$ cat config.mk
export PLATFORM = asap7
export DESIGN_NAME = alu_mc
export DESIGN_NICKNAME = d
export VERILOG_FILES = /design/src/rtl/alu_pkg.sv /design/src/rtl/alu_muldiv.sv /design/src/rtl/alu_mc.sv
export SDC_FILE = /design/constraint.sdc
export NUM_CORES = 1
export LEC_CHECK = 0
export ABC_AREA = 1
export BUFFER_PORTS_ARGS = -buffer_cell BUFx2_ASAP7_75t_R
export CORE_MARGIN = 1.5
export CORE_UTILIZATION = 35
export CORNER = BC
export DETAILED_ROUTE_END_ITERATION = 7
export PLACE_DENSITY = 0.53
export SLEW_MARGIN = 20
export SYNTH_ARGS = -nofsm -noshare
export SYNTH_HDL_FRONTEND = slang
export SYNTH_SLANG_ARGS = --single-unit
$ cat constraint.sdc
# times in ps, capacitances in fF
create_clock -name clk -period 790 [get_ports clk]
set_clock_uncertainty 10 [all_clocks]
set_input_delay 118.5 -clock clk [delete_from_list [all_inputs] [get_ports clk]]
set_output_delay 118.5 -clock clk [all_outputs]
set_load 2 [all_outputs]
$ cat src/rtl/alu_pkg.sv
// Shared opcode encodings, FSM state type and flag bit positions for the
// multi-cycle ALU.
package alu_pkg;

  localparam logic [3:0] OP_NOT  = 4'b0000;
  localparam logic [3:0] OP_SBC  = 4'b0001;
  localparam logic [3:0] OP_ADC  = 4'b0010;
  localparam logic [3:0] OP_AND  = 4'b0011;
  localparam logic [3:0] OP_OR   = 4'b0100;
  localparam logic [3:0] OP_XOR  = 4'b0101;
  localparam logic [3:0] OP_XNOR = 4'b0110;
  localparam logic [3:0] OP_MUL  = 4'b0111;
  localparam logic [3:0] OP_DIV  = 4'b1000;
  localparam logic [3:0] OP_SHL  = 4'b1001;
  localparam logic [3:0] OP_SHR  = 4'b1010;
  localparam logic [3:0] OP_INC  = 4'b1011;
  localparam logic [3:0] OP_DEC  = 4'b1100;

  // flags vector is {ill, dz, v, c, z}
  localparam int NFLAGS   = 5;
  localparam int FLAG_Z   = 0;
  localparam int FLAG_C   = 1;
  localparam int FLAG_V   = 2;
  localparam int FLAG_DZ  = 3;
  localparam int FLAG_ILL = 4;

  typedef enum logic [1:0] {
    ST_IDLE,
    ST_BUSY,
    ST_DONE
  } state_t;

  function automatic logic is_iterative(input logic [3:0] op);
    return (op == OP_MUL) || (op == OP_DIV);
  endfunction

endpackage

$ cat src/rtl/alu_muldiv.sv
// Iterative datapath: unsigned shift-add multiply and restoring divide, one
// bit per cycle, with its own iteration counter.
module alu_muldiv
  import alu_pkg::*;
#(
  parameter int WIDTH = 8
) (
  input  logic             clk,
  input  logic             rst,
  input  logic             start,
  input  logic             is_div,
  input  logic [WIDTH-1:0] a,
  input  logic [WIDTH-1:0] b,
  output logic             done,
  output logic [WIDTH-1:0] result,
  output logic             hi_nz,
  output logic             dz
);

  localparam int CW = $clog2(WIDTH + 1);

  logic               running_q, running_d;
  logic               is_div_q, is_div_d;
  logic [CW-1:0]      cnt_q, cnt_d;
  logic [2*WIDTH-1:0] mcand_q, mcand_d;
  logic [WIDTH-1:0]   b_q, b_d;
  logic [2*WIDTH-1:0] acc_q, acc_d;
  logic [WIDTH:0]     shifted;
  logic [WIDTH:0]     trial;

  // acc holds the product for MUL and {remainder, quotient} for DIV
  always_comb begin
    running_d = running_q;
    is_div_d  = is_div_q;
    cnt_d     = cnt_q;
    mcand_d   = mcand_q;
    b_d       = b_q;
    acc_d     = acc_q;
    shifted   = '0;
    trial     = '0;
    done      = running_q && (cnt_q == CW'(WIDTH));
    if (start) begin
      running_d = 1'b1;
      is_div_d  = is_div;
      cnt_d     = '0;
      b_d       = b;
      mcand_d   = {{WIDTH{1'b0}}, a};
      acc_d     = is_div ? {{WIDTH{1'b0}}, a} : '0;
    end else if (done) begin
      running_d = 1'b0;
    end else if (running_q) begin
      cnt_d = cnt_q + 1'b1;
      if (is_div_q) begin
        shifted = acc_q[2*WIDTH-1:WIDTH-1];
        trial   = shifted - {1'b0, b_q};
        if (!trial[WIDTH]) begin
          acc_d = {trial[WIDTH-1:0], acc_q[WIDTH-2:0], 1'b1};
        end else begin
          acc_d = {shifted[WIDTH-1:0], acc_q[WIDTH-2:0], 1'b0};
        end
      end else begin
        if (b_q[0]) begin
          acc_d = acc_q + mcand_q;
        end
        mcand_d = mcand_q << 1;
        b_d     = b_q >> 1;
      end
    end
  end

  always_ff @(posedge clk or posedge rst) begin
    if (rst) begin
      running_q <= 1'b0;
      is_div_q  <= 1'b0;
      cnt_q     <= '0;
      mcand_q   <= '0;
      b_q       <= '0;
      acc_q     <= '0;
    end else begin
      running_q <= running_d;
      is_div_q  <= is_div_d;
      cnt_q     <= cnt_d;
      mcand_q   <= mcand_d;
      b_q       <= b_d;
      acc_q     <= acc_d;
    end
  end

  assign result = acc_q[WIDTH-1:0];
  assign hi_nz  = !is_div_q && (acc_q[2*WIDTH-1:WIDTH] != '0);
  assign dz     = is_div_q && (b_q == '0);

endmodule

$ cat src/rtl/alu_mc.sv
// Multi-cycle ALU: valid/ready command and result handshakes, single-cycle
// ops computed at acceptance, MUL/DIV handed to the iterative datapath.
module alu_mc
  import alu_pkg::*;
#(
  parameter int WIDTH = 8
) (
  input  logic              clk,
  input  logic              rst,
  input  logic              in_valid,
  output logic              in_ready,
  input  logic [3:0]        F,
  input  logic [WIDTH-1:0]  A,
  input  logic [WIDTH-1:0]  B,
  input  logic              Cin,
  output logic              out_valid,
  input  logic              out_ready,
  output logic [WIDTH-1:0]  D,
  output logic [NFLAGS-1:0] flags
);

  localparam int M = WIDTH - 1;

  state_t              state_q, state_d;
  logic [WIDTH-1:0]    d_q, d_d;
  logic [NFLAGS-1:0]   flags_q, flags_d;
  logic [WIDTH:0]      ext;
  logic [WIDTH-1:0]    alu_res;
  logic [NFLAGS-1:0]   alu_flags;
  logic                start;
  logic                md_done, md_hi_nz, md_dz;
  logic [WIDTH-1:0]    md_result;

  always_comb begin
    ext       = '0;
    alu_res   = '0;
    alu_flags = '0;
    case (F)
      OP_NOT:  alu_res = ~A;
      OP_SBC: begin
        ext     = {1'b0, A} - {1'b0, B} - {{WIDTH{1'b0}}, Cin};
        alu_res = ext[M:0];
        alu_flags[FLAG_C] = ext[WIDTH];
        alu_flags[FLAG_V] = (A[M] != B[M]) && (ext[M] != A[M]);
      end
      OP_ADC: begin
        ext     = {1'b0, A} + {1'b0, B} + {{WIDTH{1'b0}}, Cin};
        alu_res = ext[M:0];
        alu_flags[FLAG_C] = ext[WIDTH];
        alu_flags[FLAG_V] = (A[M] == B[M]) && (ext[M] != A[M]);
      end
      OP_AND:  alu_res = A & B;
      OP_OR:   alu_res = A | B;
      OP_XOR:  alu_res = A ^ B;
      OP_XNOR: alu_res = ~(A ^ B);
      OP_SHL: begin
        alu_res = {A[M-1:0], 1'b0};
        alu_flags[FLAG_C] = A[M];
      end
      OP_SHR: begin
        alu_res = {1'b0, A[M:1]};
        alu_flags[FLAG_C] = A[0];
      end
      OP_INC: begin
        ext     = {1'b0, A} + {{WIDTH{1'b0}}, 1'b1};
        alu_res = ext[M:0];
        alu_flags[FLAG_C] = ext[WIDTH];
        alu_flags[FLAG_V] = !A[M] && ext[M];
      end
      OP_DEC: begin
        ext     = {1'b0, A} - {{WIDTH{1'b0}}, 1'b1};
        alu_res = ext[M:0];
        alu_flags[FLAG_C] = ext[WIDTH];
        alu_flags[FLAG_V] = A[M] && !ext[M];
      end
      OP_MUL, OP_DIV: alu_res = '0;
      default: alu_flags[FLAG_ILL] = 1'b1;
    endcase
    alu_flags[FLAG_Z] = (alu_res == '0);
  end

  // Results are captured once, so D/flags hold while the consumer stalls
  always_comb begin
    state_d = state_q;
    d_d     = d_q;
    flags_d = flags_q;
    start   = 1'b0;
    case (state_q)
      ST_IDLE: begin
        if (in_valid) begin
          if (is_iterative(F)) begin
            start   = 1'b1;
            state_d = ST_BUSY;
          end else begin
            state_d = ST_DONE;
            d_d     = alu_res;
            flags_d = alu_flags;
          end
        end
      end
      ST_BUSY: begin
        if (md_done) begin
          state_d = ST_DONE;
          d_d     = md_result;
          flags_d = '0;
          flags_d[FLAG_C]  = md_hi_nz;
          flags_d[FLAG_DZ] = md_dz;
          flags_d[FLAG_Z]  = (md_result == '0);
        end
      end
      ST_DONE: begin
        if (out_ready) begin
          state_d = ST_IDLE;
        end
      end
      default: state_d = ST_IDLE;
    endcase
  end

  always_ff @(posedge clk or posedge rst) begin
    if (rst) begin
      state_q <= ST_IDLE;
      d_q     <= '0;
      flags_q <= '0;
    end else begin
      state_q <= state_d;
      d_q     <= d_d;
      flags_q <= flags_d;
    end
  end

  alu_muldiv #(.WIDTH(WIDTH)) u_muldiv (
    .clk    (clk),
    .rst    (rst),
    .start  (start),
    .is_div (F == OP_DIV),
    .a      (A),
    .b      (B),
    .done   (md_done),
    .result (md_result),
    .hi_nz  (md_hi_nz),
    .dz     (md_dz)
  );

  assign in_ready  = (state_q == ST_IDLE);
  assign out_valid = (state_q == ST_DONE);
  assign D         = d_q;
  assign flags     = flags_q;

endmodule

== Yosys cells after proc, flatten, opt, wreduce, memory -nomap -nowiden ==
Index checks and enable logic that the tools add are counted.

* Reductions and logical operators: 27
* Add/sub/neg operators: 9
* Muxes and demuxes: 40
* Equality and inequality tests: 25
* Bitwise gates (word level): 5

{| class="wikitable"
|+ Operator list
! operator !! count
|-
| $mux W16 || 10
|-
| $pmux W8 S11 || 1
|-
| $mux W8 || 8
|-
| $eq A4 B4 Y1 const B || 6
|-
| $logic_not A8 Y1 || 3
|-
| $add A16 B16 Y16 || 1
|-
| $eq A4 B3 Y1 const B || 4
|-
| $not A8 Y8 || 2
|-
| $pmux W8 S2 || 1
|-
| $mux W5 || 3
|-
| $reduce_or A13 Y1 || 1
|-
| $mux W4 || 3
|-
| $ne A2 B2 Y1 const B || 5
|-
| $pmux W5 S2 || 1
|-
| $add A8 B1 Y9 const B || 1
|-
| $add A8 B8 Y9 || 1
|-
| $add A9 B1 Y9 || 1
|-
| $reduce_and A3 Y1 || 3
|-
| $sub A8 B1 Y9 const B || 1
|-
| $sub A8 B8 Y9 || 1
|-
| $sub A9 B1 Y9 || 1
|-
| $sub A9 B8 Y9 || 1
|-
| $and A8 B8 Y8 || 1
|-
| $eq A4 B2 Y1 const B || 2
|-
| other kinds (24) || 44
|}

* Input port bits: 25
* Register bits after elaboration: 61
* Word-level logic and storage cells: 115

== Longest topological paths before layout ==
Gate-level depths: netlist (run 1).

* Depth in word-level cells: 8
* Mapped depth: 16
* Depth with buffers taken out: 15

== Hierarchy ==
Synthesis (run 1) repeated with hierarchy kept, for this count alone.

* Cell total of the unflattened synthesis: 1011
* Area, all modules: 115.109 um2

{| class="wikitable"
|+ Modules (own cells, without submodules)
! module !! instances !! area each (um2) !! seq. area each (um2) !! cells an instance
|-
| alu_muldiv || 1 || 68.890 || 17.438 || 575
|-
| alu_mc || 1 || 46.219 || 5.686 || 436
|}

== Worst setup path after synthesis (run 1) ==
No wires, ideal clock.

* Path kind: in2reg
* From: input A[0]
* To: register d_q[6] (netlist: D[6])
* Path slack: 410.9 ps
* Stages: 15
* Data arrival time: 353.9 ps
* Cell sequence: BUFx3 INVx1 FAx1 INVx1 FAx1 NOR2x1 OAI21x1 AND2x2 NAND2x1 NAND2x1 OAI21x1 AOI21x1 NOR2x1 AO21x1 OAI21x1

* Word-level cells in the longest chain between the ends: 6
* Elaborated cells on any way between the ends: 10

{| class="wikitable"
|+ Ends and longest elaborated chain
! what !! line !! text
|-
| start, declared || alu_mc.sv:13 || <nowiki>input logic [WIDTH-1:0] A,</nowiki>
|-
| $add A8 B8 Y9 / $sub A8 B8 Y9 (equally long branches) || alu_mc.sv:47, alu_mc.sv:41 ||
|-
| $add A9 B1 Y9 / $sub A9 B1 Y9 (equally long branches) || alu_mc.sv:47, alu_mc.sv:41 ||
|-
| $pmux W8 S11 * || alu_mc.sv:38 || <nowiki>case (F)</nowiki>
|-
| $mux W8 * || alu_mc.sv:91 || <nowiki>if (is_iterative(F)) begin</nowiki>
|-
| $mux W8 * || alu_mc.sv:90 || <nowiki>if (in_valid) begin</nowiki>
|-
| $pmux W8 S2 * || alu_mc.sv:88 || <nowiki>case (state_q)</nowiki>
|-
| end signal, assigned || alu_mc.sv:123 || <nowiki>d_q <= '0;</nowiki>
|-
| end signal, assigned || alu_mc.sv:127 || <nowiki>d_q <= d_d;</nowiki>
|-
| end, declared || alu_mc.sv:25 || <nowiki>logic [WIDTH-1:0] d_q, d_d;</nowiki>
|}

Mark *: on every way between the ends. The rest lies on a longest branch, timed or not. The select of a mux whose other input is x is not followed.
A chain may end at the register's enable or synchronous reset.

== Final worst setup path (run 1) ==
* From: register u_muldiv.acc_q[7]
* To: register u_muldiv.acc_q[13]

* Word-level cells in the longest chain between the ends: 6
* Elaborated cells on any way between the ends: 8

{| class="wikitable"
|+ Ends and longest elaborated chain
! what !! line !! text
|-
| start, declared || alu_muldiv.sv:27 || <nowiki>logic [2*WIDTH-1:0] acc_q, acc_d;</nowiki>
|-
| start signal, assigned || alu_muldiv.sv:78 || <nowiki>acc_q <= '0;</nowiki>
|-
| start signal, assigned || alu_muldiv.sv:85 || <nowiki>acc_q <= acc_d;</nowiki>
|-
| $add A16 B16 Y16 / $sub A9 B8 Y9 (equally long branches) || alu_muldiv.sv:63, alu_muldiv.sv:55 ||
|-
| $mux W16, on equally long branches || alu_muldiv.sv:62, alu_muldiv.sv:56 ||
|-
| $mux W16 * || alu_muldiv.sv:53 || <nowiki>if (is_div_q) begin</nowiki>
|-
| $mux W16 * || alu_muldiv.sv:51 || <nowiki>end else if (running_q) begin</nowiki>
|-
| $mux W16 * || alu_muldiv.sv:49 || <nowiki>end else if (done) begin</nowiki>
|-
| $mux W16 * || alu_muldiv.sv:42 || <nowiki>if (start) begin</nowiki>
|}

Marks and branches as above.

==> results of run 1 <==
## routing by layer
| layer | GRT usage (%) | up-vias |
|---|---|---|
| M1 | - | 2886 |
| M2 | 17.6 | 4133 |
| M3 | 13.6 | 306 |
| M4 | 1.31 | 40 |
| M5 | 1.51 | 0 |
| M6 | 0 | 0 |
| M7 | 0 | - |
## worst paths after layout
| check | start | endpoint | cells past startpoint |
|---|---|---|---|
| max | u_muldiv.acc_q[7]$_DFFE_PP0P_ | u_muldiv.acc_q[13]$_DFFE_PP0P_ | 14 |
| max in group asynchronous | rst | D[6]$_DFFE_PP0P_ | 2 |
| min in group asynchronous | rst | u_muldiv.mcand_q[11]$_DFFE_PP0P_ | 2 |
| max reg2reg | u_muldiv.acc_q[7]$_DFFE_PP0P_ | u_muldiv.acc_q[13]$_DFFE_PP0P_ | 14 |
| min reg2reg | D[7]$_DFFE_PP0P_ | D[7]$_DFFE_PP0P_ | 1 |
| min | D[7]$_DFFE_PP0P_ | D[7]$_DFFE_PP0P_ | 1 |
## cells by family (layout without fill, tap and decap cells)
kind of cell / count (synthesis) / count (layout) / share of synthesized area, %
other cells: 1 / 61 / 0.0434
flops: 61 / 61 / 22.9
xor+xnor: 43 / 43 / 6.84
buf+inv: 182 / 196 / 9.73
simple gates: 313 / 313 / 29.6
compound gates: 255 / 255 / 28.0
fa+ha+maj: 16 / 16 / 2.95
## flip-flops by register name, summed over array words and instances (netlist names)
| name | cells |
|---|---|
| D | 8 |
| u_muldiv.cnt_q | 4 |
| u_muldiv.running_q | 1 |
| u_muldiv.b_q | 8 |
| u_muldiv.mcand_q | 16 |
| flags | 5 |
| u_muldiv.acc_q | 16 |
| u_muldiv.is_div_q | 1 |
| state_q | 2 |
## critical path: cells and delay by family, from the launching register on
family          cells  cell delay [ps]
simple gates        2               42
xor+xnor            1               36
fa+ha+maj           3               77
flops               1               68
compound gates      7              127
buf+inv             1               24
## power breakdown
part / internal, mW / switching, mW / total (mW)
registers: 0.0770 / 0 / 0.0770
clock network: 0.0606 / 0.0465 / 0.107
logic: 0.0243 / 0.0490 / 0.0733
## metrics by stage
step / util (%) / hold WS, ps / setup WS, ps / area, µm² / cells
finish: 38.3 / 28.2 / 400 / 109 / 1069
global route: 38.3 / 30.7 / 390 / 109 / 1069
CTS: 38.3 / 28.8 / 399 / 109 / 1069
detailed placement: 37.5 / 28.6 / 366 / 107 / 1053
global placement: 37.5 / 28.5 / 370 / 107 / 1053
floorplan: - / 26.9 / 411 / 104 / 931
## cell usage in the layout, fill, tap and decap left out, drive strengths merged, types with 4 or more instances in the layout
master | netlist | final
NAND2 | 120 | 120
AND3 | 27 | 27
NOR3 | 6 | 6
AO221 | 4 | 4
BUF | 41 | 52
OAI22 | 8 | 8
DFFASRHQN | 61 | 61
INV | 141 | 144
XOR2 | 31 | 31
MAJ | 4 | 4
OA21 | 39 | 39
FA | 12 | 12
AO21 | 76 | 76
NOR2 | 106 | 106
NAND3 | 16 | 16
AO22 | 9 | 9
XNOR2 | 12 | 12
AO32 | 11 | 11
OR4 | 4 | 4
AOI22 | 4 | 4
AOI21 | 37 | 37
TIEHI | 1 | 61
AND2 | 25 | 25
AOI211 | 7 | 7
OAI21 | 52 | 52
## final cells by class
| cell class | instances | area (µm²) | share of cell area (%) |
|---|---|---|---|
| sequential | 61 | 23.1 | 21.3 |
| inverter | 141 | 6.37 | 5.87 |
| clock inverter | 3 | 0.277 | 0.255 |
| clock buffer | 13 | 1.79 | 1.65 |
| tap | 124 | 3.62 | 3.33 |
| tie | 61 | 2.67 | 2.46 |
| multi-input combinational | 627 | 67.9 | 62.5 |
| timing repair buffer | 39 | 2.84 | 2.62 |
## Yosys cell counts, types with 5 or more instances
master,number,area [µm²]
DFFASRHQNx1,61,23.1
AOI21x1,37,4.32
INVx1,133,5.82
XNOR2x2,12,1.92
FAx1,12,2.45
NAND2x1,117,10.2
NOR3x1,6,0.962
AO22x1,9,1.18
BUFx3,8,0.700
AO21x1,76,6.65
XOR2x2,31,4.97
OAI22x1,8,1.17
NOR2x1,101,8.84
AO32x1,11,1.28
NAND3x1,16,2.57
AND3x1,27,2.36
AOI211x1,7,1.22
NOR2x2,5,0.729
OAI21x1,52,6.07
BUFx2,27,1.97
OA21x2,39,3.98
AND2x2,22,1.92
==> run metrics, run 1 <==
initial DRC count=183; FF+latch count, synth=61; # nets final=977; vias in the first global route=6585; Avg Cell Area, Syn=0.116 µm²; WL M3=1.11 mm; slowest cell delay on critical path=68 ps; Cell Area, Synth=101 µm²; Reg2Reg Setup Slack=400 ps; fmax=2560 MHz; Unique masters post-synth=41; CP arrival=423 ps; TritonCTS Sinks=61; Vias=7365; Total Die Area=399 µm²; Pre-Repair DR Iteration Count=4; I/O Buffers=39; share of layout cells above drive strength 1=20.1%; diode count=0; Min-Delay Path Class=reg -> reg; postcts setup bufs=0; Routability Congestion=0.581; GRT Resource Usage Total=7.02%; clk slew on worst S/H paths=16 ps; synth warn=1; final hold vios=0; total wire length=2.34 mm; PostCTS Resize Cnt=0; Period Utilization, post-route=49.4%; Syn-to-layout area delta=7.64%; CTS HTree Levels=3; Synth Instances=871; CTS Buf Count=9; Crit Path Class=reg -> reg; Crit-path slowest cell=DFFASRHQNx1; clock latency on the worst-skew pair=49 ps; max_cap viols=0; CP Launch Type=flop; num rows=62; crit path max fanout=10; peak supply drop=0.652 mV; Die H=20.0 µm; WL M4=144 µm; M2 wire length=1.05 mm; Final Max Slew Viols=0; Root Driver=BUFx4; P per Cell Area=2370 mW/mm²; Seq/Total Area, Yosys=22.9%; dpl hpwl=1.92 mm; status=completed; minimum clock period=390 ps; Top Ports=40; Pwr Total=0.257 mW; # setup viols final=0; CTS tree=done; DRC viols=0; Most Frequent Cell on Critical Path=AO21x1; crit end category=flop; largest net degree at the start of global routing=62; core area=284 µm²; ys async rst share=100%; Synth Flop Type=DFFASRHQNx1; RSZ-0062 raised after global routing=no; Initial Util=35.5%; CP cell instances=NAND2x1, FAx1, OA21x2, OA22x2, AO21x1, AO21x1, FAx1, MAJx2, XOR2x2, INVx1, AO21x1, AO21x1, NAND2x1, OAI21x1; vias per std cell=6.89; Critical Path RT=822 ps; die span in x=20.0 µm; first-pass GRT wire length=3.59 mm; GRT overflow=0; FILL cells=1539; Max Root-Sink Buffers=2; Worst Tran Pin Value=226 ps; Leak=68.1 nW; ANT nets after route=0; Worst slew margin=29.3%; setup TNS=0 ps; Top Layer Used=M5; cts-stage hold buffer count=0; DR WL/cell=2.19 µm
No activity file was read; power rests on OpenSTA's default activity.
==> run 2: changes to the inputs <==
==> constraint.sdc (replaced) <==
# times in ps, capacitances in fF
create_clock -name clk -period 390 [get_ports clk]
set_clock_uncertainty 10 [all_clocks]
set_input_delay 58.5 -clock clk [delete_from_list [all_inputs] [get_ports clk]]
set_output_delay 58.5 -clock clk [all_outputs]
set_load 2 [all_outputs]
==> run 2 against run 1 <==
Net effect:
- via count grew 3.2%
- register-to-register slack worse by 370 ps
- first-iteration DRC count decreased by 13%
- final cell count increased by 1.0%
- non-clock buffer count up 11
- design area is 1.1% higher
- clock power up 82%
- critical endpoint unchanged
==> run metrics, run 2 (same netlist as run 1, synthesis figures left out) <==
leading cell type in the layout, fill and taps excluded=INVx1; DR WL/cell=2.22 µm; share of layout cells above drive strength 1=21.0%; Root Driver=BUFx4; RSZ-0062 raised after global routing=no; CTS HTree Levels=3; final cell count without fillers=1080; PostCTS Resize Cnt=0; Die H=20.0 µm; P_int=0.306 mW; commonest cells after routing, fill and taps aside=INVx1 (132), NAND2x1 (117), NOR2x1 (101); biggest regs=u_muldiv.acc_q x16, u_muldiv.mcand_q x16; diode count=0; sequential power share=30.9%; peak supply drop=1.31 mV; final hold vios=0; CP startpoint=u_muldiv.b_q[0]$_DFFE_PP0P_; setup ws final=27.6 ps; Period Utilization, post-route=92.9%; num rows=62; fmax=2760 MHz; max_cap viols=0; Reg-to-Reg Start=u_muldiv.b_q[0]$_DFFE_PP0P_; DRC viols=0; CTS tree=done; initial DRC count=160; switch share=39.1%; status=completed; Pwr Total=0.502 mW; Worst slew margin=64.2%; setup TNS=0 ps; first-pass GRT wire length=3.71 mm; postcts setup bufs=0; Min-Delay Path Class=in -> async; vias in the first global route=6715; CTS Buf Count=9; # nets final=988; Fin Hold WS=2.65 ps; Initial Util=35.5%; Vias=7602; ANT nets after route=0; Worst Tran Pin Value=115 ps; minimum clock period=362 ps; CP Launch Type=flop; Max Root-Sink Buffers=2; total wire length=2.40 mm; die span in x=20.0 µm; Pre-Repair DR Iteration Count=4; Routability Congestion=0.562; Syn-to-layout area delta=8.79%; Final Max Slew Viols=0; R2R depth=15; Critical Path RT=423 ps; P per Cell Area=4580 mW/mm²; Crit Path Class=reg -> reg; Layout Utilization=38.7%; I/O Buffers=39; TritonCTS Sinks=61; Placement Setup Slack=29.4 ps; GRT Resource Usage Total=7.23%; clock share of power=38.9%; largest net degree at the start of global routing=62; vias per std cell=7.04; GRT overflow=0; area post-placement=107 µm²; crit end category=flop; clk slew on worst S/H paths=18 ps; Net Sw Power=0.197 mW; Top Ports=40; CP arrival=396 ps; cts-stage hold buffer count=0; Leak=69.5 nW; # setup viols final=0; final instance area=110 µm²; combinational share of power=30.2%; core area=284 µm²; crit path max fanout=10; FILL cells=1538; dpl hpwl=1.92 mm; Inst Count DP=1062; Total Die Area=399 µm²; clock latency on the worst-skew pair=48 ps
run 2: cell types whose count changed in the layout (fill, tap and decap cells not counted):
cell and delta:
BUFx3 +9, BUFx8 -1, INVx4 -1, INVx3 +2, BUFx16f +2, BUFx2 +1
BUFx12 -1
run 2: final cells by class:
class,instances,area (µm²),share of cell area [%]
Inverter,141,6.37,5.81
Sequential cell,61,23.1,21.1
Tie cell,61,2.67,2.43
Clock inverter,4,0.335,0.306
Multi-Input combinational cell,627,67.9,61.9
Clock buffer,12,1.46,1.33
Timing Repair Buffer,50,4.27,3.89
Tap cell,124,3.62,3.29
run 2: metal layers:
layer  share of wire, %  global-route usage (%)  wire [µm]  up-vias
M7                    0                       0          0        -
M6                    0                       0          0        0
M5                  1.7                    1.61         41        0
M4                  6.3                    1.27        152       29
M3                   46                    13.6       1110      324
M2                   45                    18.7       1090     4340
M1                    -                       -          -     2909
run 2: power groups by stage:
stage / logic, mW / clock network (mW) / registers (mW)
after detailed placement: 0.149 / 0 / 0.160
final: 0.152 / 0.195 / 0.155
after CTS: 0.149 / 0.198 / 0.156
after global routing: 0.159 / 0.205 / 0.155
after global placement: 0.149 / 0 / 0.160
after floorplan: 0.128 / 0 / 0.161
run 2: final timing paths:
| kind | endpoint | slack, ps |
|---|---|---|
| max in group asynchronous | D[3]$_DFFE_PP0P_ | 292 |
| max reg2reg | u_muldiv.acc_q[13]$_DFFE_PP0P_ | 28 |
| max | u_muldiv.acc_q[13]$_DFFE_PP0P_ | 28 |
| min reg2reg | D[0]$_DFFE_PP0P_ | 29 |
| min | u_muldiv.mcand_q[11]$_DFFE_PP0P_ | 3 |
| min in group clk | state_q[1]$_DFFE_PP0P_ | 15 |
run 2: worst max-delay path, cell delays in order (launching register included):
cell and delay, ps:
DFFASRHQNx1 44, INVx1 16, NAND2x1 19, FAx1 27, OA21x2 25, OA22x2 21, AO21x1 16, AO21x1 18
FAx1 24, MAJx2 23, XOR2x2 35, INVx1 23, AO21x1 21, AO21x1 17, NAND2x1 11, OAI21x1 7
==> run 3: changes to the inputs <==
--- a/config.mk
+++ b/config.mk
@@ -7,11 +7,13 @@
 export LEC_CHECK = 0
 export ABC_AREA = 1
 export BUFFER_PORTS_ARGS = -buffer_cell BUFx2_ASAP7_75t_R
+export CELL_PAD_IN_SITES_DETAIL_PLACEMENT = 0
+export CELL_PAD_IN_SITES_GLOBAL_PLACEMENT = 2
 export CORE_MARGIN = 1.5
 export CORE_UTILIZATION = 35
 export CORNER = BC
 export DETAILED_ROUTE_END_ITERATION = 7
-export PLACE_DENSITY = 0.53
+export PLACE_DENSITY = 0.74
 export SLEW_MARGIN = 20
 export SYNTH_ARGS = -nofsm -noshare
 export SYNTH_HDL_FRONTEND = slang
==> constraint.sdc (replaced) <==
# times in ps, capacitances in fF
create_clock -name clk -period 410 [get_ports clk]
set_clock_uncertainty 10 [all_clocks]
set_input_delay 61.5 -clock clk [delete_from_list [all_inputs] [get_ports clk]]
set_output_delay 61.5 -clock clk [all_outputs]
set_load 2 [all_outputs]
==> run 3 against run 2 <==
Net effect:
- critical path depth unchanged
- sequential share of layout area barely moved
- clock-buffer cell count unchanged
- non-clock buffer count up 1
- fmax down 0.57%
- first-iteration DRC count is 13% higher
- routed wire length increased by 3.3%
- flip-flop and latch count is the same
- via count shrank 2.6%
- largest cell class unchanged
- highest routed layer unchanged
==> run metrics, run 3 (same netlist as run 1, synthesis figures left out) <==
status=completed; CP startpoint=u_muldiv.b_q[0]$_DFFE_PP0P_; CTS Buf Count=9; final instance area=110 µm²; # setup viols final=0; dpl hpwl=2.01 mm; Crit Path Class=reg -> reg; minimum clock period=365 ps; CP cell instances=INVx1, NAND2x1, FAx1, OA21x2, OA22x2, AO21x1, AO21x1, FAx1, MAJx2, XOR2x2, INVx1, AO21x1, AO21x1, NAND2x1, OAI21x1; setup ws final=45.5 ps; Worst Tran Pin Value=116 ps; I/O Buffers=39; Crit-path slowest cell=DFFASRHQNx1; leading cell type in the layout, fill and taps excluded=INVx1; Pwr Total=0.481 mW; Initial Util=35.5%; # nets final=989; Inst Count DP=1063; Max Root-Sink Buffers=2; Placement Setup Slack=50.2 ps; die span in x=20.0 µm; clk slew on worst S/H paths=18 ps; fmax=2740 MHz; R2R depth=15; CTS tree=done; first-pass GRT wire length=3.79 mm; CP arrival=396 ps; vias per std cell=6.85; diode count=0; Die H=20.0 µm; P per Cell Area=4380 mW/mm²; RSZ-0062 raised after global routing=no; crit path max fanout=10; Pre-Repair DR Iteration Count=4; final hold vios=0; Critical Path Sink=u_muldiv.acc_q[13]$_DFFE_PP0P_; largest net degree at the start of global routing=62; biggest regs=u_muldiv.acc_q x16, u_muldiv.mcand_q x16; Vias=7408; area post-placement=107 µm²; core area=284 µm²; postcts setup bufs=0; total wire length=2.48 mm; commonest cells after routing, fill and taps aside=INVx1 (132), NAND2x1 (117), NOR2x1 (101); TritonCTS Sinks=61; PostCTS Resize Cnt=0; DR WL/cell=2.29 µm; GRT overflow=0; Period Utilization, post-route=88.9%; Syn-to-layout area delta=8.86%; FILL cells=1528; Reg2Reg Setup Slack=45 ps; GRT Resource Usage Total=7.49%; RR Endpoint=u_muldiv.acc_q[13]$_DFFE_PP0P_; vias in the first global route=6686; initial DRC count=180; max_cap viols=0; Top Ports=40; Min-Delay Path Class=in -> async; Routability Congestion=0.561; DRC viols=0; crit end category=flop; peak supply drop=1.61 mV; setup TNS=0 ps; Leak=69.7 nW; Reg-to-Reg Start=u_muldiv.b_q[0]$_DFFE_PP0P_; share of layout cells above drive strength 1=21.1%; Critical Path RT=442 ps; Final Max Slew Viols=0; clock latency on the worst-skew pair=48 ps; Most Frequent Cell on Critical Path=AO21x1; CP Launch Type=flop; slowest cell delay on critical path=43 ps; num rows=62; CTS HTree Levels=3; final cell count without fillers=1081; Root Driver=BUFx4; ANT nets after route=0; Total Die Area=399 µm²; Worst slew margin=63.7%; cts-stage hold buffer count=0
-- run 3: cell types whose count changed in the layout (fill, tap and decap cells not counted) --
cell / change
BUFx8: +2
BUFx12: -1
BUFx12f: +1
BUFx16f: -1
BUFx2: -1
BUFx3: +1
-- run 3: worst max-delay path: cells and delay by family (launching register included) --
family                   cells  cell delay (ps)
adder cells (fa/ha/maj)      3               74
buffers and inverters        2               39
XOR/XNOR                     1               35
AO/OA/AOI/OAI                7              125
AND/OR/NAND/NOR              2               30
flip-flops                   1               43
-- run 3: where the power goes --
part	internal, mW	switching [mW]
registers	0.148	0
clock network	0.0962	0.0928
logic	0.0489	0.0954
total	0.293	0.188
-- run 3: layout make-up --
type                            instances  area (µm²)  area share (%)
Multi-Input combinational cell        627        67.9            61.8
Sequential cell                        61        23.1            21.1
Clock inverter                          4       0.335           0.305
Inverter                              141        6.37            5.80
Timing Repair Buffer                   51        4.30            3.92
Tap cell                              124        3.62            3.29
Clock buffer                           12        1.50            1.37
Tie cell                               61        2.67            2.43
-- run 3: metal layers --
metal  share of wire, %  track usage (%)  wire length, µm
M7                    0                0                0
M2                   47             19.4             1170
M3                   46             14.1             1140
M4                  5.3             1.43              132
M6                    0                0                0
M5                  1.7             1.49               42
-- run 3: worst min path at each step --
| stage | to | depth (start not counted) | slack (ps) |
|---|---|---|---|
| floorplan | D[0]$_DFFE_PP0P_ | 1 | 27 |
| detailed placement | D[4]$_DFFE_PP0P_ | 1 | 29 |
| CTS | state_q[1]$_DFFE_PP0P_ | 3 | 15 |
| global route | D[5]$_DFFE_PP0P_ | 2 | 9 |
| global placement | D[4]$_DFFE_PP0P_ | 1 | 28 |
| finish | D[5]$_DFFE_PP0P_ | 2 | 11 |
-- run 3: metrics by stage --
step                hold slack, ps  utilization (%)
floorplan                     26.9                -
global placement              28.3             37.8
detailed placement            28.7             37.8
CTS                           15.3             38.5
global route                  9.00             38.7
finish                        11.3             38.7
